This design was run with modified .lib files in place of the original ASAP7 PDK's. Gate delays, capacitances and power were changed (see the excerpt below), so these are not the results of the original ASAP7. The PDK's .lef, .gds and wire RC files are unchanged.

`config.mk`:
```
export PLATFORM = asap7
export DESIGN_NAME = mult_share_ctrl
export DESIGN_NICKNAME = d
export VERILOG_FILES = /design/src/rtl/mult_pkg.sv /design/src/rtl/rr_arbiter.sv /design/src/rtl/mult_share_ctrl.sv
export SDC_FILE = /design/constraint.sdc
export NUM_CORES = 1
export LEC_CHECK = 0
export ABC_AREA = 1
export BC_NLDM_LIB_FILES = /design/modified/asap7sc7p5t_AO_RVT_FF_nldm_211120.lib /design/modified/asap7sc7p5t_INVBUF_RVT_FF_nldm_220122.lib /design/modified/asap7sc7p5t_OA_RVT_FF_nldm_211120.lib /design/modified/asap7sc7p5t_SIMPLE_RVT_FF_nldm_211120.lib /design/modified/asap7sc7p5t_SEQ_RVT_FF_nldm_220123.lib
export BUFFER_PORTS_ARGS = -buffer_cell BUFx3_ASAP7_75t_R
export CAP_MARGIN = 20
export CORE_ASPECT_RATIO = 0.8
export CORE_MARGIN = 2
export CORE_UTILIZATION = 54
export CORNER = BC
export CTS_CLUSTER_DIAMETER = 40
export DETAILED_ROUTE_END_ITERATION = 12
export PLACE_DENSITY_LB_ADDON = 0.15
export SYNTH_ARGS = -nofsm -noshare
export SYNTH_HDL_FRONTEND = slang
export SYNTH_SLANG_ARGS = --single-unit
```
`constraint.sdc`:
```
# times in ps, capacitances in fF
create_clock -name clk -period 210 [get_ports clk]
set_input_delay 31.5 -clock clk [delete_from_list [all_inputs] [get_ports clk]]
set_output_delay 31.5 -clock clk [all_outputs]
set_load 1 [all_outputs]
```
`src/rtl/mult_pkg.sv`:
```
// rtl/mult_pkg.sv - shared types and constants for the shared multiplier controller
package mult_pkg;

    typedef enum logic [1:0] {
        IDLE  = 2'd0,
        ISSUE = 2'd1,
        WAIT  = 2'd2,
        RESP  = 2'd3
    } state_t;

    localparam int MULT_W          = 8;
    localparam int MULT_CYCLES     = 8;
    localparam int DEFAULT_TIMEOUT = 15;

endpackage

```
`src/rtl/rr_arbiter.sv`:
```
// rtl/rr_arbiter.sv - combinational round-robin arbiter, search starts at ptr
module rr_arbiter #(
    parameter int N = 4
) (
    input  logic [N-1:0]         req,
    input  logic [$clog2(N)-1:0] ptr,
    output logic [N-1:0]         grant,
    output logic [$clog2(N)-1:0] idx,
    output logic                 any
);

    localparam int IW = $clog2(N);

    logic [IW-1:0] cand;

    // first requesting index at or after ptr, wrapping past N-1 back to 0
    always_comb begin
        grant = '0;
        idx   = '0;
        any   = 1'b0;
        cand  = '0;
        for (int i = 0; i < N; i++) begin
            cand = IW'((int'(ptr) + i) % N);
            if (!any && req[cand]) begin
                any         = 1'b1;
                grant[cand] = 1'b1;
                idx         = cand;
            end
        end
    end

endmodule

```
`src/rtl/mult_share_ctrl.sv`:
```
// rtl/mult_share_ctrl.sv - round-robin sharing of one mult8 with watchdog abort
module mult_share_ctrl
    import mult_pkg::*;
#(
    parameter int N_REQ   = 4,
    parameter int TIMEOUT = DEFAULT_TIMEOUT
) (
    input  logic                     clk,
    input  logic                     rst,
    input  logic [N_REQ-1:0]         req_valid,
    input  logic [MULT_W*N_REQ-1:0]  req_a,
    input  logic [MULT_W*N_REQ-1:0]  req_b,
    output logic [N_REQ-1:0]         req_ready,
    output logic                     rsp_valid,
    input  logic                     rsp_ready,
    output logic [$clog2(N_REQ)-1:0] rsp_id,
    output logic [MULT_W-1:0]        rsp_product,
    output logic                     rsp_err,
    output logic                     busy,
    output logic                     mult_start,
    output logic [MULT_W-1:0]        mult_a,
    output logic [MULT_W-1:0]        mult_b,
    input  logic                     mult_done,
    input  logic [MULT_W-1:0]        mult_product
);

    localparam int IW = $clog2(N_REQ);
    localparam int WW = $clog2(TIMEOUT);
    localparam logic [WW-1:0] WD_LAST = WW'(TIMEOUT - 1);

    state_t         state;
    state_t         state_nxt;
    logic [IW-1:0]  ptr;
    logic [WW-1:0]  wdog;
    logic [N_REQ-1:0] arb_grant;
    logic [IW-1:0]  arb_idx;
    logic           arb_any;

    rr_arbiter #(.N(N_REQ)) u_arb (
        .req   (req_valid),
        .ptr   (ptr),
        .grant (arb_grant),
        .idx   (arb_idx),
        .any   (arb_any)
    );

    // state register
    always_ff @(posedge clk or posedge rst) begin
        if (rst) begin
            state <= IDLE;
        end else begin
            state <= state_nxt;
        end
    end

    // next state; mult_done is only trusted in WAIT, the multiplier may hold a stale done
    always_comb begin
        state_nxt = state;
        case (state)
            IDLE:    if (arb_any) state_nxt = ISSUE;
            ISSUE:   state_nxt = WAIT;
            WAIT:    if (mult_done || (wdog == WD_LAST)) state_nxt = RESP;
            RESP:    if (rsp_ready) state_nxt = IDLE;
            default: state_nxt = IDLE;
        endcase
    end

    // state-decoded outputs; the grant is only exposed while idle
    always_comb begin
        req_ready  = (state == IDLE) ? arb_grant : '0;
        mult_start = (state == ISSUE);
        rsp_valid  = (state == RESP);
        busy       = (state != IDLE);
    end

    // operand capture, watchdog, result capture and round-robin pointer advance
    always_ff @(posedge clk or posedge rst) begin
        if (rst) begin
            ptr         <= '0;
            wdog        <= '0;
            mult_a      <= '0;
            mult_b      <= '0;
            rsp_id      <= '0;
            rsp_product <= '0;
            rsp_err     <= 1'b0;
        end else begin
            case (state)
                IDLE: begin
                    if (arb_any) begin
                        mult_a <= req_a[int'(arb_idx)*MULT_W +: MULT_W];
                        mult_b <= req_b[int'(arb_idx)*MULT_W +: MULT_W];
                        rsp_id <= arb_idx;
                    end
                end
                ISSUE: begin
                    wdog <= '0;
                end
                WAIT: begin
                    if (mult_done) begin
                        rsp_product <= mult_product;
                        rsp_err     <= 1'b0;
                    end else if (wdog == WD_LAST) begin
                        rsp_product <= '0;
                        rsp_err     <= 1'b1;
                    end else begin
                        wdog <= wdog + 1'b1;
                    end
                end
                RESP: begin
                    if (rsp_ready) begin
                        ptr <= (rsp_id == IW'(N_REQ - 1)) ? '0 : rsp_id + 1'b1;
                    end
                end
                default: ;
            endcase
        end
    end

endmodule
```
`asap7_excerpts/config.mk`:
```
# From asap7/config.mk (excerpt)
# A value set with ?= is a default, which the design's own settings replace.
export DONT_USE_CELLS          = *x1p*_ASAP7* *xp*_ASAP7*
export DONT_USE_CELLS          += SDF* ICG*
export IO_PLACER_H             ?= M4
export IO_PLACER_V             ?= M5
export MIN_ROUTING_LAYER       ?= M2
export MIN_CLK_ROUTING_LAYER   ?= M4
export MAX_ROUTING_LAYER       ?= M7
```
`asap7_excerpts/tech.lef`:
```
# From asap7/lef/asap7_tech_1x_201209.lef (excerpt)
LAYER M1
  TYPE ROUTING ;
  DIRECTION VERTICAL ;
  PITCH 0.036 ;
  WIDTH 0.018 ;
END M1
LAYER M2
  TYPE ROUTING ;
  DIRECTION HORIZONTAL ;
  WIDTH 0.018 ;
  PITCH 0.045 0.036 ;
END M2
LAYER M3
  TYPE ROUTING ;
  DIRECTION VERTICAL ;
  PITCH 0.036 ;
  WIDTH 0.018 ;
END M3
LAYER M4
  TYPE ROUTING ;
  DIRECTION HORIZONTAL ;
  PITCH 0.048 ;
  WIDTH 0.024 ;
END M4
LAYER M5
  TYPE ROUTING ;
  DIRECTION VERTICAL ;
  PITCH 0.048 ;
  WIDTH 0.024 ;
END M5
LAYER M6
  TYPE ROUTING ;
  DIRECTION HORIZONTAL ;
  PITCH 0.064 ;
  WIDTH 0.032 ;
END M6
LAYER M7
  TYPE ROUTING ;
  DIRECTION VERTICAL ;
  PITCH 0.064 ;
  WIDTH 0.032 ;
  TYPE ROUTING ;
  DIRECTION VERTICAL ;
END M7
# From asap7/lef/asap7sc7p5t_28_R_1x_220121a.lef (excerpt)
SITE asap7sc7p5t
  CLASS CORE ;
  SIZE 0.054 BY 0.270 ;
END asap7sc7p5t
```
`asap7_excerpts/setRC.tcl`:
```
# From asap7/setRC.tcl (excerpt)
# Resistance in kohm and capacitance in fF, per um of wire. Final timing uses extracted values instead.
set_layer_rc -layer M2 -resistance 4.62311E-02 -capacitance 1.84542E-01
set_layer_rc -layer M3 -resistance 3.63251E-02 -capacitance 1.53955E-01
set_layer_rc -layer M4 -resistance 2.03083E-02 -capacitance 1.89434E-01
set_layer_rc -layer M5 -resistance 1.93005E-02 -capacitance 1.71593E-01
set_layer_rc -layer M6 -resistance 1.18619E-02 -capacitance 1.76146E-01
set_layer_rc -layer M7 -resistance 1.25311E-02 -capacitance 1.47030E-01
set_wire_rc -signal -resistance 3.23151E-02 -capacitance 1.73323E-01
set_wire_rc -clock -resistance 5.13971E-02 -capacitance 1.44549E-01
```
`asap7_excerpts/modified/cells.lib`:
```
/* modified .lib (not the original values) */
/* Excerpt of the modified library that the flow read. It holds, for a selection of cell families,
   the type with the most instances after synthesis of run 1. Some cells of the worst setup path
   after synthesis of run 1 are included. Delay tables are given for some arcs of that path, cut to
   the rows and columns near its slews and loads. Of an arc's conditions, only those that set its
   delay on the path are kept. Further tables are examples, with their first few index points only.
   All files have the units and conditions of the first. Everything else is left out. */
/* /design/modified/asap7sc7p5t_AO_RVT_FF_nldm_211120.lib (modified) */
library (asap7sc7p5t_AO_RVT_FF_nldm_211120) {
  delay_model : table_lookup;
  capacitive_load_unit (1,ff);
  leakage_power_unit : "1pW";
  time_unit : "1ps";
  voltage_unit : "1V";
  input_threshold_pct_fall : 50;
  input_threshold_pct_rise : 50;
  nom_voltage : 0.77;
  output_threshold_pct_fall : 50;
  output_threshold_pct_rise : 50;
  slew_lower_threshold_pct_fall : 10;
  slew_lower_threshold_pct_rise : 10;
  slew_upper_threshold_pct_fall : 90;
  slew_upper_threshold_pct_rise : 90;
  lu_table_template (delay_template_7x7_x1) {
    variable_1 : input_net_transition;
    variable_2 : total_output_net_capacitance;
  }
  power_lut_template (power_template_7x7_x1) {
    variable_1 : input_transition_time;
    variable_2 : total_output_net_capacitance;
  }
  cell (AOI21x1_ASAP7_75t_R) {
    area : 0.11664;
    leakage_power () {
      value : 44.4359;
    }
    pin (Y) {
      direction : output;
      function : "(!A1 * !B) + (!A2 * !B)";
      timing () {
        related_pin : "A2";
        timing_sense : negative_unate;
        timing_type : combinational;
        cell_rise (delay_template_7x7_x1) {
          index_1 ("5, 10, 20");
          index_2 ("0.72, 1.44, 2.88");
          values ( \
            "4.09101, 5.09649, 7.09511", \
            "4.73875, 5.75791, 7.75483", \
            "5.71563, 6.89315, 9.05197" \
          );
        }
      }
      internal_power () {
        related_pin : "B";
        when : "(!A1 * !A2)";
        rise_power (power_template_7x7_x1) {
          index_1 ("5, 10, 20");
          index_2 ("0.36, 0.72");
          values ( \
            "0.376768, 0.382315", \
            "0.370427, 0.373505", \
            "0.375352, 0.376452" \
          );
        }
      }
    }
    pin (A1) {
      direction : input;
      capacitance : 1.12821;
    }
    pin (A2) {
      direction : input;
      capacitance : 0.991691;
    }
    pin (B) {
      direction : input;
      capacitance : 1.12987;
    }
  }
}
/* /design/modified/asap7sc7p5t_INVBUF_RVT_FF_nldm_220122.lib (modified) */
library (asap7sc7p5t_INVBUF_RVT_FF_nldm_211120) {
  lu_table_template (delay_template_7x7_x1) {
    variable_1 : input_net_transition;
    variable_2 : total_output_net_capacitance;
  }
  cell (BUFx12f_ASAP7_75t_R) {
    area : 0.26244;
    pin (Y) {
      direction : output;
      function : "A";
      timing () {
        related_pin : "A";
        timing_sense : positive_unate;
        timing_type : combinational;
        cell_fall (delay_template_7x7_x1) {
          index_1 ("10, 20");
          index_2 ("5.76, 11.52, 23.04");
          values ( \
            "9.42126, 10.61, 12.607", \
            "11.468, 12.666, 14.6747" \
          );
        }
      }
    }
    pin (A) {
      direction : input;
      capacitance : 2.21149;
    }
  }
  cell (BUFx2_ASAP7_75t_R) {
    area : 0.0729;
    leakage_power () {
      value : 93.9369;
    }
    pin (Y) {
      direction : output;
      function : "A";
    }
    pin (A) {
      direction : input;
      capacitance : 0.490486;
    }
  }
  cell (INVx1_ASAP7_75t_R) {
    area : 0.04374;
    leakage_power () {
      value : 25.4406;
    }
    pin (Y) {
      direction : output;
      function : "!A";
    }
    pin (A) {
      direction : input;
      capacitance : 0.676879;
    }
  }
  cell (INVx8_ASAP7_75t_R) {
    area : 0.1458;
    pin (Y) {
      direction : output;
      function : "!A";
      timing () {
        related_pin : "A";
        timing_sense : negative_unate;
        timing_type : combinational;
        cell_rise (delay_template_7x7_x1) {
          index_1 ("5, 10");
          index_2 ("5.76, 11.52, 23.04");
          values ( \
            "3.96036, 5.4809, 8.47823", \
            "5.01455, 6.73179, 9.68872" \
          );
        }
      }
    }
    pin (A) {
      direction : input;
      capacitance : 5.07018;
    }
  }
}
/* /design/modified/asap7sc7p5t_OA_RVT_FF_nldm_211120.lib (modified) */
library (asap7sc7p5t_OA_RVT_FF_nldm_211120) {
  lu_table_template (delay_template_7x7_x1) {
    variable_1 : input_net_transition;
    variable_2 : total_output_net_capacitance;
  }
  cell (OA21x2_ASAP7_75t_R) {
    area : 0.10206;
    leakage_power () {
      value : 85.243;
    }
    pin (Y) {
      direction : output;
      function : "(A1 * B) + (A2 * B)";
      timing () {
        related_pin : "B";
        timing_sense : positive_unate;
        timing_type : combinational;
        when : "(A1 * !A2)";
        cell_rise (delay_template_7x7_x1) {
          index_1 ("5, 10");
          index_2 ("1.44, 2.88");
          values ( \
            "15.734, 18.2084", \
            "16.6245, 19.0974" \
          );
        }
      }
    }
    pin (A1) {
      direction : input;
      capacitance : 0.674009;
    }
    pin (A2) {
      direction : input;
      capacitance : 0.706854;
    }
    pin (B) {
      direction : input;
      capacitance : 0.69359;
    }
  }
}
/* /design/modified/asap7sc7p5t_SIMPLE_RVT_FF_nldm_211120.lib (modified) */
library (asap7sc7p5t_SIMPLE_RVT_FF_nldm_250407) {
  lu_table_template (delay_template_7x7) {
    variable_1 : input_net_transition;
    variable_2 : total_output_net_capacitance;
  }
  power_lut_template (power_template_7x7) {
    variable_1 : input_transition_time;
    variable_2 : total_output_net_capacitance;
  }
  cell (AND2x2_ASAP7_75t_R) {
    area : 0.08748;
    cell_leakage_power : 71.2838;
    leakage_power () {
      value : 71.2838;
    }
    pin (Y) {
      direction : output;
      function : "(A * B)";
      timing () {
        related_pin : "A";
        timing_sense : positive_unate;
        timing_type : combinational;
        cell_rise (delay_template_7x7) {
          index_1 ("5, 10, 20");
          index_2 ("1.44, 2.88, 5.76");
          values ( \
            "10.5551, 12.3624, 15.4801", \
            "11.2596, 13.0652, 16.1788", \
            "12.5169, 14.3321, 17.4549" \
          );
        }
      }
    }
    pin (A) {
      direction : input;
      capacitance : 0.446766;
    }
    pin (B) {
      direction : input;
      capacitance : 0.455839;
    }
  }
  cell (NAND2x1_ASAP7_75t_R) {
    area : 0.08748;
    cell_leakage_power : 71.5623;
    leakage_power () {
      value : 71.5623;
    }
    pin (Y) {
      direction : output;
      function : "(!A) + (!B)";
      timing () {
        related_pin : "B";
        timing_sense : negative_unate;
        timing_type : combinational;
        cell_rise (delay_template_7x7) {
          index_1 ("10, 20");
          index_2 ("0.72, 1.44");
          values ( \
            "5.93094, 7.53646", \
            "7.63511, 9.7584" \
          );
        }
      }
    }
    pin (A) {
      direction : input;
      capacitance : 0.949502;
    }
    pin (B) {
      direction : input;
      capacitance : 0.950884;
    }
  }
  cell (NOR2x1_ASAP7_75t_R) {
    area : 0.08748;
    cell_leakage_power : 50.4602;
    leakage_power () {
      value : 50.4602;
    }
    pin (Y) {
      direction : output;
      function : "(!A * !B)";
      internal_power () {
        related_pin : "B";
        rise_power (power_template_7x7) {
          index_1 ("5, 10, 20");
          index_2 ("0.72, 1.44, 2.88");
          values ( \
            "0.466222, 0.476996, 0.485662", \
            "0.454242, 0.463178, 0.474953", \
            "0.452126, 0.456659, 0.464169" \
          );
        }
      }
    }
    pin (A) {
      direction : input;
      capacitance : 0.81708;
    }
    pin (B) {
      direction : input;
      capacitance : 0.828143;
    }
  }
  cell (NOR2x2_ASAP7_75t_R) {
    area : 0.1458;
    pin (Y) {
      direction : output;
      function : "(!A * !B)";
      timing () {
        related_pin : "B";
        timing_sense : negative_unate;
        timing_type : combinational;
        cell_fall (delay_template_7x7) {
          index_1 ("5, 10, 20");
          index_2 ("1.44, 2.88, 5.76, 11.52");
          values ( \
            "4.16637, 5.47269, 7.94675, 12.7645", \
            "5.11701, 6.52258, 9.02538, 13.877", \
            "6.34384, 8.20263, 11.1802, 16.1021" \
          );
        }
      }
    }
    pin (A) {
      direction : input;
      capacitance : 1.58123;
    }
    pin (B) {
      direction : input;
      capacitance : 1.66993;
    }
  }
  cell (OR5x1_ASAP7_75t_R) {
    area : 0.11664;
    cell_leakage_power : 58.0817;
    leakage_power () {
      value : 58.0817;
    }
    pin (Y) {
      direction : output;
      function : "(A) + (B) + (C) + (D) + (E)";
      timing () {
        related_pin : "A";
        timing_sense : positive_unate;
        timing_type : combinational;
        cell_rise (delay_template_7x7) {
          index_1 ("5, 10, 20");
          index_2 ("0.72, 1.44, 2.88");
          values ( \
            "10.0957, 11.8994, 15.1727", \
            "11.375, 13.1785, 16.4596", \
            "13.4911, 15.314, 18.6083" \
          );
        }
      }
    }
    pin (A) {
      direction : input;
      capacitance : 0.510606;
    }
    pin (B) {
      direction : input;
      capacitance : 0.47023;
    }
    pin (C) {
      direction : input;
      capacitance : 0.468427;
    }
    pin (D) {
      direction : input;
      capacitance : 0.468792;
    }
    pin (E) {
      direction : input;
      capacitance : 0.505484;
    }
  }
  cell (TIEHIx1_ASAP7_75t_R) {
    area : 0.04374;
    cell_leakage_power : 0.510259;
    leakage_power () {
      value : 0.510259;
    }
    pin (H) {
      direction : output;
      function : "1";
    }
  }
  cell (XOR2x2_ASAP7_75t_R) {
    area : 0.16038;
    cell_leakage_power : 89.9004;
    leakage_power () {
      value : 89.9004;
    }
    pin (Y) {
      direction : output;
      function : "(A * !B) + (!A * B)";
      timing () {
        related_pin : "A";
        timing_sense : non_unate;
        timing_type : combinational;
        cell_rise (delay_template_7x7) {
          index_1 ("5, 10, 20");
          index_2 ("1.44, 2.88");
          values ( \
            "15.0214, 16.7025", \
            "15.9756, 17.6594", \
            "17.635, 19.3203" \
          );
        }
      }
    }
    pin (A) {
      direction : input;
      capacitance : 0.926118;
    }
    pin (B) {
      direction : input;
      capacitance : 1.00602;
    }
  }
}
/* /design/modified/asap7sc7p5t_SEQ_RVT_FF_nldm_220123.lib (modified) */
library (asap7sc7p5t_SEQ_RVT_FF_nldm_220123) {
  lu_table_template (delay_template_7x7) {
    variable_1 : input_net_transition;
    variable_2 : total_output_net_capacitance;
  }
  power_lut_template (passive_power_template_7x1) {
    variable_1 : input_transition_time;
  }
  cell (DFFASRHQNx1_ASAP7_75t_R) {
    area : 0.37908;
    leakage_power () {
      value : 152.537;
    }
    pin (QN) {
      direction : output;
      function : "IQN";
      timing () {
        related_pin : "CLK";
        timing_sense : non_unate;
        timing_type : rising_edge;
        cell_fall (delay_template_7x7) {
          index_1 ("5, 10");
          index_2 ("1.44, 2.88, 5.76");
          values ( \
            "33.5658, 38.808, 46.8036", \
            "34.8417, 40.0844, 48.0777" \
          );
        }
      }
    }
    pin (CLK) {
      direction : input;
      capacitance : 0.472963;
      internal_power () {
        when : "(!D * !RESETN * !SETN * !QN)";
        rise_power (passive_power_template_7x1) {
          index_1 ("5, 10, 20");
          values ( \
            "0.20739, 0.204389, 0.201483" \
          );
        }
      }
    }
    pin (D) {
      direction : input;
      capacitance : 0.586023;
    }
    pin (RESETN) {
      direction : input;
      capacitance : 0.754734;
    }
    pin (SETN) {
      direction : input;
      capacitance : 1.09459;
    }
    ff (IQN,IQNN) {
      clear : "!SETN";
      clocked_on : "CLK";
      next_state : "!D";
      preset : "!RESETN";
    }
  }
}
```
Results with the modified .lib:
Use of the excerpt's cells after synthesis of run 1
- instances and area (cell ; number ; area of all instances (um^2)):
    INVx1 ; 95 ; 4.155
    NOR2x1 ; 74 ; 6.474
    AOI21x1 ; 64 ; 7.465
    DFFASRHQNx1 ; 35 ; 13.268
    NAND2x1 ; 26 ; 2.274
    NOR2x2 ; 13 ; 1.895
    BUFx2 ; 9 ; 0.656
    AND2x2 ; 5 ; 0.437
    BUFx12f ; 4 ; 1.050
    XOR2x2 ; 3 ; 0.481
    OA21x2 ; 3 ; 0.306
    INVx8 ; 2 ; 0.292
    OR5x1 ; 1 ; 0.117
    TIEHIx1 ; 1 ; 0.044
    other types (16) ; 85 ; 11.416
    all cells ; 420 ; 50.330

Worst setup path after synthesis of run 1, arc by arc
Ideal clock, no wire load.
- path type: reg2out
- launch clock arrival: 0.0 ps
- arcs (cell ; timing arc ; transitions ; input transition (ps) ; load capacitance (fF) ; arc delay (ps)):
    DFFASRHQNx1 ; CLK to QN ; rise to fall ; 0.0 ; 2.21 ; 35.1
    BUFx12f ; A to Y ; fall to fall ; 19.3 ; 11.78 ; 12.6
    INVx8 ; A to Y ; fall to rise ; 6.6 ; 8.25 ; 5.0
    NAND2x1 ; B to Y ; rise to fall ; 6.5 ; 1.98 ; 6.2
    AOI21x1 ; A2 to Y ; fall to rise ; 9.0 ; 2.35 ; 6.9
    NOR2x2 ; B to Y ; rise to fall ; 10.7 ; 4.39 ; 8.0
    INVx2 ; A to Y ; fall to rise ; 11.2 ; 3.00 ; 6.8
    NOR2x2 ; B to Y ; rise to fall ; 8.6 ; 4.51 ; 7.7
    NAND2x2 ; B to Y ; fall to rise ; 11.5 ; 3.93 ; 9.1
    NOR2x2 ; B to Y ; rise to fall ; 13.0 ; 2.55 ; 6.7
    BUFx2 ; A to Y ; fall to fall ; 8.2 ; 8.69 ; 16.3
    NAND2x1 ; B to Y ; fall to rise ; 16.5 ; 0.69 ; 7.0
    OA21x2 ; B to Y ; rise to rise ; 7.9 ; 0.99 ; 15.5
    AOI21x1 ; A2 to Y ; rise to fall ; 7.2 ; 1.00 ; 3.8
- data arrival time: 146.5 ps
- data required time: 178.5 ps
- slack: 32.0 ps

Results with the modified .lib:
==> results.tsv, run 1 <==
metric	value	unit
die_area	187	sq um
wl_per_cell	1.89	microns
syn_inst	420	
mappedNetlistArea	50.3	sq um
synthAdderAreaFrac	0	
avgViaCountPerCell	6.08	
crit_buf_inv	4	
core.rowCount	31	
utilization	0.725	
status	complete, no violations	
grt_util_m2	0.176	
clock-sinks	35	
cts_tree	done	
grt_max_degree	21	
ys_seq_elements	35	
setup_slack	4.11	ps
clk_pin_slew	13	ps
synth.top_cell.area_share	0.264	
wl	1210	microns
synth.distinct_cells	30	
crit_path_end_kind	primary output	
grt_pass1_wl	1880	microns
worstPathArrival	174	ps
final-setup-viol-count	0	
die_y	12.6	microns
use_m3	0.137	
fin_crit	206	ps
grt_pass1_vias	3701	
synth_compound_area_frac	0.280	
diodes	0	
synth-xor-area-share	0.0127	
cts_buffers	5	
ant_nets	0	
slew_violations	0	
synth_simple_gate_area_frac	0.294	
max_freq	4860	MHz
die_w	14.8	microns
yosysTopAreaCell	DFFASRHQNx1	
crit_slowest_cell	DFFASRHQNx1	
path_class	reg2out	
final_nets	659	
htree_levels	2	
drt_first_pass_iters	4	
coreArea	89.5	sq um
avgSynthCellArea	0.120	sq um
cp_common_cell	NOR2x2	
vias	3901	
rsz0062_at_grt	yes	
root_buffer	BUFx4	
clk_latency	28	ps
tightest_slew	77.7	ps
synth_warnings	1	
dpl.hpwl	980	microns
place_ws	17.4	ps
area_delta_synth_final	28.8	%
cts.path.max_buffers	2	
fin_area	64.8	sq um
route.detailed.drc	0	
place.gp.congestion	0.593	
grt_overflow	0	
critPathMaxFanout	8	
path_cells	BUFx6f -> INVx8 -> NAND2x2 -> AOI21x1 -> NOR2x2 -> INVx2 -> NOR2x2 -> NAND2x2 -> NOR2x2 -> NAND2x1 -> OA21x2 -> AOI21x1 -> BUFx3	
slew_headroom	0.757	
synthFlopType	DFFASRHQNx1	
crit_path_start_kind	flip-flop	
track_usage	0.0767	
timing_hold_violations_final	0	
required	179	ps
grt_busiest_layer	M2	
clock_skew	2.03	ps
synth.area.top_cells	DFFASRHQNx1 26%, AOI21x1 15%, NOR2x1 13%, INVx1 8.3%, AOI211x1 6.3%	
final_layout_size_suffix_gt1_frac	0.352	
hold_slack	6.40	ps
critPathTopFamily	simple AND/OR/NAND/NOR gates	
drtIter0Drc	91	
start_util	0.562	
synth_comb_area_leader	simple AND/OR/NAND/NOR gates	
ys_seq_area_frac	0.264	
m4_usage	0.0326	
fillers	503	
ios	114	
drv_cap	0	
timing.final.crit_share	0.980	
hold_path_class	in2reg	
critical-path-max-stage-delay	37	ps
placed_cell_area	61.7	sq um
synthArstFlopShare	1.00	
numPortBuffers	113	
## metal layers
| layer | vias to the layer above | routed length (microns) |
|---|---|---|
| M1 | 1573 | - |
| M3 | 251 | 520 |
| M2 | 2012 | 470 |
| M7 | - | 0 |
| M5 | 2 | 77 |
| M6 | 0 | 0 |
| M4 | 63 | 143 |
## cells in the mapped netlist (all sizes together), types with 2 or more instances
library cell / n
NAND2: 46
AOI22: 8
BUF: 20
AO21: 14
XOR2: 3
INV: 103
AOI211: 18
AOI21: 64
NAND3: 2
OA21: 3
AND2: 5
AND3: 3
DFFASRHQN: 35
NOR2: 87
## cell usage in the layout (no fill, tap or decap), drive strengths merged
cell type    n
OR5          1
DFFASRHQN   35
AND2         5
OA21         3
XNOR2        1
NAND3        2
AOI21       64
AOI22        8
AO32         1
AO21        14
INV        104
TIEHI       35
BUF        145
AND3         3
AOI211      18
AO22         1
NAND2       46
NOR2        87
XOR2         3
OA211        1
AO31         1
OR4          1
AOI221       1
## worst min-delay path: cells and delay by family
family,cells,cell delay (ps)
AO/OA/AOI/OAI,1,3
buffers and inverters,2,10
## cells by family (layout without fill, tap and decap cells)
kind of cell,Yosys count,in the layout
and+or+nand+nor,145,145
buffers and inverters,123,249
AOI/OAI and AO/OA,112,112
DFF,35,35
xor gates and xnor gates,4,4
other,1,35
## registers in the layout, summed over array words and instances (netlist names)
| register | flops |
|---|---|
| rsp_product | 8 |
| mult_b | 8 |
| ptr | 2 |
| rsp_err | 1 |
| rsp_id | 2 |
| wdog | 4 |
| state | 2 |
| mult_a | 8 |
## repair_timing
item,in CTS,in global routing
hold buffers,0,0
resized for setup,3,4
setup buffers,4,13
setup endpoints to repair,2,2
pin swaps,0,6
cloned,0,0
## metrics by stage
stage | cells | setup TNS (ps)
2_1_floorplan | 454 | 0
3_3_place_gp | 618 | 0
3_5_place_dp | 618 | 0
4_1_cts | 630 | 0
5_1_grt | 642 | -5.70
6_report | 642 | 0
## final timing paths
| check | start | endpoint | slack, ps | depth (start not counted) |
|---|---|---|---|---|
| max in group asynchronous | rst | mult_a[6] | 147 | 3 |
| min in group asynchronous | rst | rsp_product[3] | 17 | 2 |
| max reg2reg | ptr[0] | mult_b[5] | 8 | 16 |
| min reg2reg | rsp_err | rsp_err | 29 | 1 |
| min | mult_product[7] | rsp_product[7] | 6 | 3 |
| max | ptr[0] | req_ready[1] | 4 | 13 |
## cell type report
type,instances,area [sq um],share of cell area
clock buffer,7,1.39,0.0214
clock inverter,1,0.0583,0.000899
inverter,103,4.81,0.0742
multi-input combinational,261,29.7,0.459
sequential,35,13.3,0.205
tap,62,1.81,0.0279
tie,35,1.53,0.0236
timing repair buffer,138,12.2,0.189
Power of run 1 is not shown: default switching activity piles up to over one toggle a cycle in this logic, so the estimate is an artifact.
==> inputs of run 2 (changes only) <==
--- a/config.mk
+++ b/config.mk
@@ -8,13 +8,13 @@
 export ABC_AREA = 1
 export BC_NLDM_LIB_FILES = /design/modified/asap7sc7p5t_AO_RVT_FF_nldm_211120.lib /design/modified/asap7sc7p5t_INVBUF_RVT_FF_nldm_220122.lib /design/modified/asap7sc7p5t_OA_RVT_FF_nldm_211120.lib /design/modified/asap7sc7p5t_SIMPLE_RVT_FF_nldm_211120.lib /design/modified/asap7sc7p5t_SEQ_RVT_FF_nldm_220123.lib
 export BUFFER_PORTS_ARGS = -buffer_cell BUFx3_ASAP7_75t_R
-export CAP_MARGIN = 20
 export CORE_ASPECT_RATIO = 0.8
 export CORE_MARGIN = 2
-export CORE_UTILIZATION = 54
+export CORE_UTILIZATION = 45
 export CORNER = BC
 export CTS_CLUSTER_DIAMETER = 40
 export DETAILED_ROUTE_END_ITERATION = 12
+export MAX_ROUTING_LAYER = M5
 export PLACE_DENSITY_LB_ADDON = 0.15
 export SYNTH_ARGS = -nofsm -noshare
 export SYNTH_HDL_FRONTEND = slang
Results with the modified .lib:
==> run 2 against run 1 <==
Compared with the run above:
- die area increased by 14%
- global-route usage is 1.3 points higher
- critical path depth shrank 1
==> results.tsv, run 2 (same netlist as run 1, synthesis figures left out) <==
metric	value	unit	change
status	complete, no violations		unchanged
final_nets	655		was 659
grt_max_degree	36		was 21
hold_path_class	in2reg		unchanged
grt_overflow	0		unchanged
required	179	ps	about the same
clk_pin_slew	13	ps	about the same
cts.path.max_buffers	2		unchanged
numPortBuffers	113		unchanged
htree_levels	2		unchanged
diodes	0		unchanged
root_buffer	BUFx4		unchanged
crit_path_start_kind	flip-flop		unchanged
regArea	13.3	sq um	unchanged
placed_cell_area	62.0	sq um	was 61.7 sq um
place.gp.congestion	0.589		was 0.593
clock_skew	2.02	ps	was 2.03 ps
reg_top3	mult_a (8), mult_b (8), rsp_product (8)		unchanged
fin_crit	204	ps	was 206 ps
coreArea	108	sq um	was 89.5 sq um
drv_cap	0		unchanged
route.detailed.drc	0		unchanged
ant_nets	0		unchanged
max_freq	4910	MHz	was 4860 MHz
clk_latency	28	ps	about the same
clock-sinks	35		unchanged
tightest_slew	66.7	ps	was 77.7 ps
most-common-layout-cells	130 x BUFx3, 94 x INVx1, 74 x NOR2x1		was 135 x BUFx3, 94 x INVx1, 74 x NOR2x1
cts_tree	done		unchanged
multi_input_area	29.6	sq um	was 29.7 sq um
fillers	614		was 503
r2r_start	ptr[0]		unchanged
worstHoldPathCells	3		unchanged
wl_m4	152	microns	was 143 microns
area_delta_synth_final	28.1	%	was 28.8%
fin_area	64.5	sq um	was 64.8 sq um
slew_headroom	0.792		was 0.757
worstReg2RegEnd	mult_b[0]		was mult_b[5]
hold_path_end	rsp_product[0]		was rsp_product[7]
ff2ff_setup_slack	16	ps	was 8 ps
setup_slack	6.21	ps	was 4.11 ps
vias	3848		was 3,901
wl_per_cell	1.88	microns	was 1.89 microns
grt_pass1_wl	1890	microns	was 1880 microns
final-setup-viol-count	0		unchanged
die_area	213	sq um	was 187 sq um
drt_first_pass_iters	3		was 4
wl_m2	478	microns	was 470 microns
core.rowCount	34		was 31
drtIter0Drc	79		was 91
cts_buffers	5		unchanged
crit_path_end_kind	primary output		unchanged
place_ws	22.6	ps	was 17.4 ps
ios	114		unchanged
r2r_cells	15		was 16
timing.final.crit_share	0.970		was 0.980
min-delay-start	mult_product[0]		was mult_product[7]
avgViaCountPerCell	5.98		was 6.08
final_layout_size_suffix_gt1_frac	0.344		was 0.352
path_class	reg2out		unchanged
die_y	13.5	microns	was 12.6 microns
slew_violations	0		unchanged
die_w	15.8	microns	was 14.8 microns
worstPathArrival	172	ps	was 174 ps
wl	1210	microns	about the same
routed-wl-m3	499	microns	was 520 microns
start_util	0.468		was 0.562
ctsHoldBuffers	0		unchanged
track_usage	0.0896		was 0.0767
hold_slack	6.35	ps	was 6.40 ps
dpl.hpwl	975	microns	was 980 microns
timing_hold_violations_final	0		unchanged
final_common_cell	BUFx3		unchanged
critPathMaxFanout	6		was 8
grt_pass1_vias	3749		was 3,701
utilization	0.599		was 0.725
[run 2: cell types whose count changed in the layout (fill, tap and decap cells not counted)]
cell,previous run,this run
BUFx3,135,130
NAND2x1,24,26
AND2x4,1,0
AND2x2,4,5
BUFx2,0,1
NAND2x2,22,20
[run 2: layout make-up]
cell class                      instances  area share
Clock buffer                            7      0.0215
Clock inverter                          1    0.000905
Inverter                              103      0.0746
Multi-Input combinational cell        261       0.458
Sequential cell                        35       0.206
Tap cell                               68      0.0308
Tie cell                               35      0.0237
Timing Repair Buffer                  134       0.184
[run 2: worst max-delay path by stage]
| stage | start | endpoint | slack [ps] | cells past startpoint |
|---|---|---|---|---|
| 2_1_floorplan | ptr[0] | req_ready[1] | 32 | 13 |
| 3_5_place_dp | ptr[0] | mult_b[5] | 23 | 14 |
| 6_report | ptr[0] | req_ready[2] | 6 | 12 |
| 4_1_cts | ptr[0] | req_ready[1] | 0.4 | 13 |
| 5_1_grt | ptr[0] | req_ready[2] | -0.2 | 10 |
| 3_3_place_gp | ptr[0] | mult_a[4] | 25 | 14 |
[run 2: repair_timing]
item	4_1_cts	5_1_grt
setup endpoints to repair	1	2
pin swaps	0	3
setup buffers	4	7
resized for setup	0	1
cloned	0	1
[run 2: metrics by stage]
| stage | TNS [ps] | cells |
|---|---|---|
| 5_1_grt | -0.249 | 644 |
| 6_report | 0 | 644 |
| 2_1_floorplan | 0 | 454 |
| 3_5_place_dp | 0 | 624 |
| 3_3_place_gp | 0 | 624 |
| 4_1_cts | 0 | 636 |
[run 2: worst max-delay path, stage by stage (launching register included)]
cell	delay, ps
DFFASRHQNx1	39
BUFx6f	13
BUFx3	10
NOR2x2	5
INVx2	4
AOI21x1	7
NOR2x2	8
NOR2x2	8
NAND2x2	6
BUFx3	10
OR4x1	20
AOI21x1	5
BUFx3	8
[run 2: routing by layer]
layer  share of wire  global-route usage
M2              0.39               0.157
M3              0.41               0.119
M4              0.13              0.0323
M5             0.066              0.0313
M6                 0                   -
M7                 0                   -
Power of run 2 is left out for the same reason.
==> inputs of run 3 (changes only) <==
--- a/config.mk
+++ b/config.mk
@@ -5,15 +5,14 @@
 export SDC_FILE = /design/constraint.sdc
 export NUM_CORES = 1
 export LEC_CHECK = 0
-export ABC_AREA = 1
 export BC_NLDM_LIB_FILES = /design/modified/asap7sc7p5t_AO_RVT_FF_nldm_211120.lib /design/modified/asap7sc7p5t_INVBUF_RVT_FF_nldm_220122.lib /design/modified/asap7sc7p5t_OA_RVT_FF_nldm_211120.lib /design/modified/asap7sc7p5t_SIMPLE_RVT_FF_nldm_211120.lib /design/modified/asap7sc7p5t_SEQ_RVT_FF_nldm_220123.lib
-export BUFFER_PORTS_ARGS = -buffer_cell BUFx3_ASAP7_75t_R
 export CORE_ASPECT_RATIO = 0.8
 export CORE_MARGIN = 2
-export CORE_UTILIZATION = 45
+export CORE_UTILIZATION = 44
 export CORNER = BC
 export CTS_CLUSTER_DIAMETER = 40
 export DETAILED_ROUTE_END_ITERATION = 12
+export DONT_BUFFER_PORTS = 1
 export MAX_ROUTING_LAYER = M5
 export PLACE_DENSITY_LB_ADDON = 0.15
 export SYNTH_ARGS = -nofsm -noshare
Results with the modified .lib:
==> run 3 against run 2 <==
Compared with the run above:
- setup slack better by 34 ps
- design area is 42% lower
- synthesized cell count is 38% lower
- critical path depth is 6 lower
- register-to-register slack better by 24 ps
- flip-flop and latch count stayed put
- clock-buffer cell count is 1 lower
==> results.tsv, run 3 <==
metric	value	unit	change
wl_m2	344	microns	was 478 microns
drt_first_pass_iters	4		was 3
dpl.hpwl	737	microns	was 975 microns
critPathMaxFanout	30		was 6
ys_seq_area_frac	0.371		was 0.264
worstPathArrival	183	ps	was 172 ps
status	complete, no violations		unchanged
cts_tree	done		unchanged
ant_nets	0		unchanged
setup_slack	39.9	ps	was 6.21 ps
crit_start	ptr[0]		unchanged
clk_pin_slew	16	ps	was 13 ps
tightest_slew	149	ps	was 66.7 ps
synthFlopType	DFFASRHQNx1		unchanged
synthArstFlopShare	1.00		unchanged
synth.top_cell.area_share	0.371		was 0.264
area_delta_synth_final	5.42	%	was 28.1%
max_freq	5880	MHz	was 4910 MHz
fin_cells	343		was 644
wl_per_cell	2.73	microns	was 1.88 microns
final-setup-viol-count	0		unchanged
die_y	12.1	microns	was 13.5 microns
clk_latency	24	ps	was 28 ps
grt_pass1_vias	2452		was 3,749
avgSynthCellArea	0.137	sq um	was 0.120 sq um
clock-sinks	35		unchanged
routed-wl-m3	341	microns	was 499 microns
timing.final.crit_share	0.810		was 0.970
route.detailed.drc	0		unchanged
crit_path_end_kind	flip-flop		was primary output
clock_skew	2.05	ps	was 2.02 ps
diodes	0		unchanged
mappedNetlistArea	35.8	sq um	was 50.3 sq um
drv_cap	0		unchanged
avgViaCountPerCell	7.92		was 5.98
post_cts_resized	0		unchanged
power.leakage	11.9	nW	
syn_inst	261		was 420
finalSetupTns	0	ps	unchanged
final_layout_size_suffix_gt1_frac	0.281		was 0.344
regArea	13.3	sq um	unchanged
die_area	170	sq um	was 213 sq um
required	223	ps	was 179 ps
synth_warnings	1		unchanged
ys_seq_elements	35		unchanged
vias	2716		was 3,848
ctsHoldBuffers	0		unchanged
timing_hold_violations_final	0		unchanged
post-place-cells	335		was 624
synth.distinct_cells	35		was 30
wl_m4	154	microns	was 152 microns
grt_max_degree	31		was 36
place.gp.congestion	0.598		was 0.589
yosysTopAreaCell	DFFASRHQNx1		unchanged
p_per_area	33000	nW/um^2	
cts_buffers	5		unchanged
fillers	411		was 614
core.rowCount	29		was 34
root_buffer	BUFx2		was BUFx4
synth_commonest_cells	40 x INVx1, 38 x AO21x1, 35 x DFFASRHQNx1, 35 x OA211x2		was 95 x INVx1, 74 x NOR2x1, 64 x AOI21x1
final_nets	364		was 655
reg_top3	mult_a (8), mult_b (8), rsp_product (8)		unchanged
place_ws	43.1	ps	was 22.6 ps
synth.most_common_cell	INVx1		unchanged
fin_crit	170	ps	was 204 ps
multi_input_area	18.1	sq um	was 29.6 sq um
r2r_start	ptr[0]		unchanged
grt_pass1_wl	1360	microns	was 1890 microns
ios	114		unchanged
rsz0062_at_grt	no		
htree_levels	2		unchanged
track_usage	0.0824		was 0.0896
slew_violations	0		unchanged
min-delay-start	mult_product[6]		was mult_product[0]
hold_path_class	in2reg		unchanged
wl	935	microns	was 1210 microns
peakVddDrop	0.00757	V	
grt_overflow	0		unchanged
synth.area.top_cells	DFFASRHQNx1 37%, OA211x2 11%, AO21x1 9.3%, AO222x2 5.9%, INVx1 4.9%		was DFFASRHQNx1 26%, AOI21x1 15%, NOR2x1 13%, INVx1 8.3%, AOI211x1 6.3%
coreArea	78.2	sq um	was 108 sq um
cts.path.max_buffers	2		unchanged
top_layer_used	M5		unchanged
final_common_cell	INVx1		was BUFx3
numPortBuffers	0		was 113
slew_headroom	0.535		was 0.792
crit_path_start_kind	flip-flop		unchanged
die_w	14.1	microns	was 15.8 microns
drtIter0Drc	72		was 79
path_class	reg2reg		was reg2out
most-common-layout-cells	40 x INVx1, 38 x AO21x1, 35 x OA211x2, 35 x DFFASRHQNx1, 35 x TIEHIx1		was 130 x BUFx3, 94 x INVx1, 74 x NOR2x1
start_util	0.457		was 0.468
postCtsSetupBuffers	0		was 4
## run 3: changes by cell type in the layout (fill, tap and decap cells not counted), moves of 10 or more
| cell | before | now |
|---|---|---|
| BUFx3 | 130 | 8 |
| NOR2x1 | 74 | 2 |
| AOI21x1 | 64 | 8 |
| INVx1 | 94 | 40 |
| OA211x2 | 1 | 35 |
| AO21x1 | 14 | 38 |
| NAND2x2 | 20 | 0 |
| AOI211x1 | 18 | 1 |
| NAND2x1 | 26 | 9 |
| AO222x2 | 0 | 12 |
| NOR2x2 | 13 | 1 |
| AO22x1 | 1 | 11 |
## run 3: cells by family (layout without fill, tap and decap cells)
kind of cell | Yosys count | in the layout | synth area share
AOI/OAI and AO/OA | 121 | 121 | 0.399
buffers and inverters | 67 | 57 | 0.123
other | 1 | 35 | 0.00122
DFF | 35 | 35 | 0.371
xor gates and xnor gates | 1 | 1 | 0.00448
and+or+nand+nor | 36 | 36 | 0.102
## run 3: power breakdown
part	leakage, nW	switching [mW]	internal, mW
registers	3.21	0.0774	0.259
logic	8.24	0.407	0.385
clock network	0.392	0.0814	0.0363
## run 3: area by class of cell
cell class,instances,area share
multi-input cells,158,0.479
flip-flops and latches,35,0.352
inverters,41,0.0487
well taps,58,0.0449
tie cells,35,0.0406
repair buffers,8,0.0186
clock buffers,6,0.0128
clock inverters,2,0.00348
## run 3: layer usage
metal	global-route usage	up-vias
M7	-	-
M6	-	0
M5	0.0412	0
M4	0.0415	63
M3	0.0951	226
M2	0.141	1461
M1	-	966
## run 3: stage by stage
stage / cell area [sq um] / hold slack [ps] / util / power [mW]
2_1_floorplan: 37.3 / 28.1 / - / 1.09
3_3_place_gp: 37.1 / 29.2 / 0.474 / 1.13
3_5_place_dp: 37.1 / 29.3 / 0.474 / 1.14
4_1_cts: 37.7 / 2.03 / 0.482 / 1.26
5_1_grt: 37.7 / 0.875 / 0.482 / 1.31
6_report: 37.7 / 2.99 / 0.482 / 1.25
## run 3: worst paths after layout
kind	endpoint	slack [ps]	cells after the start
worst min register to register	rsp_err	29	1
min in group asynchronous	rsp_product[0]	13	1
max in group asynchronous	rsp_id[1]	152	2
worst max-delay path	mult_a[6]	40	6
worst min-delay path	rsp_product[6]	3	1
worst max register to register	mult_a[6]	40	6
## run 3: worst max-delay path, stage by stage, from the launching register on
cell and delay (ps):
DFFASRHQNx1 37, BUFx3 14, AO22x1 13, OAI21x1 58, BUFx3 21, AOI21x1 4
AOI221x1 6
(Power assumes the default switching activity.)
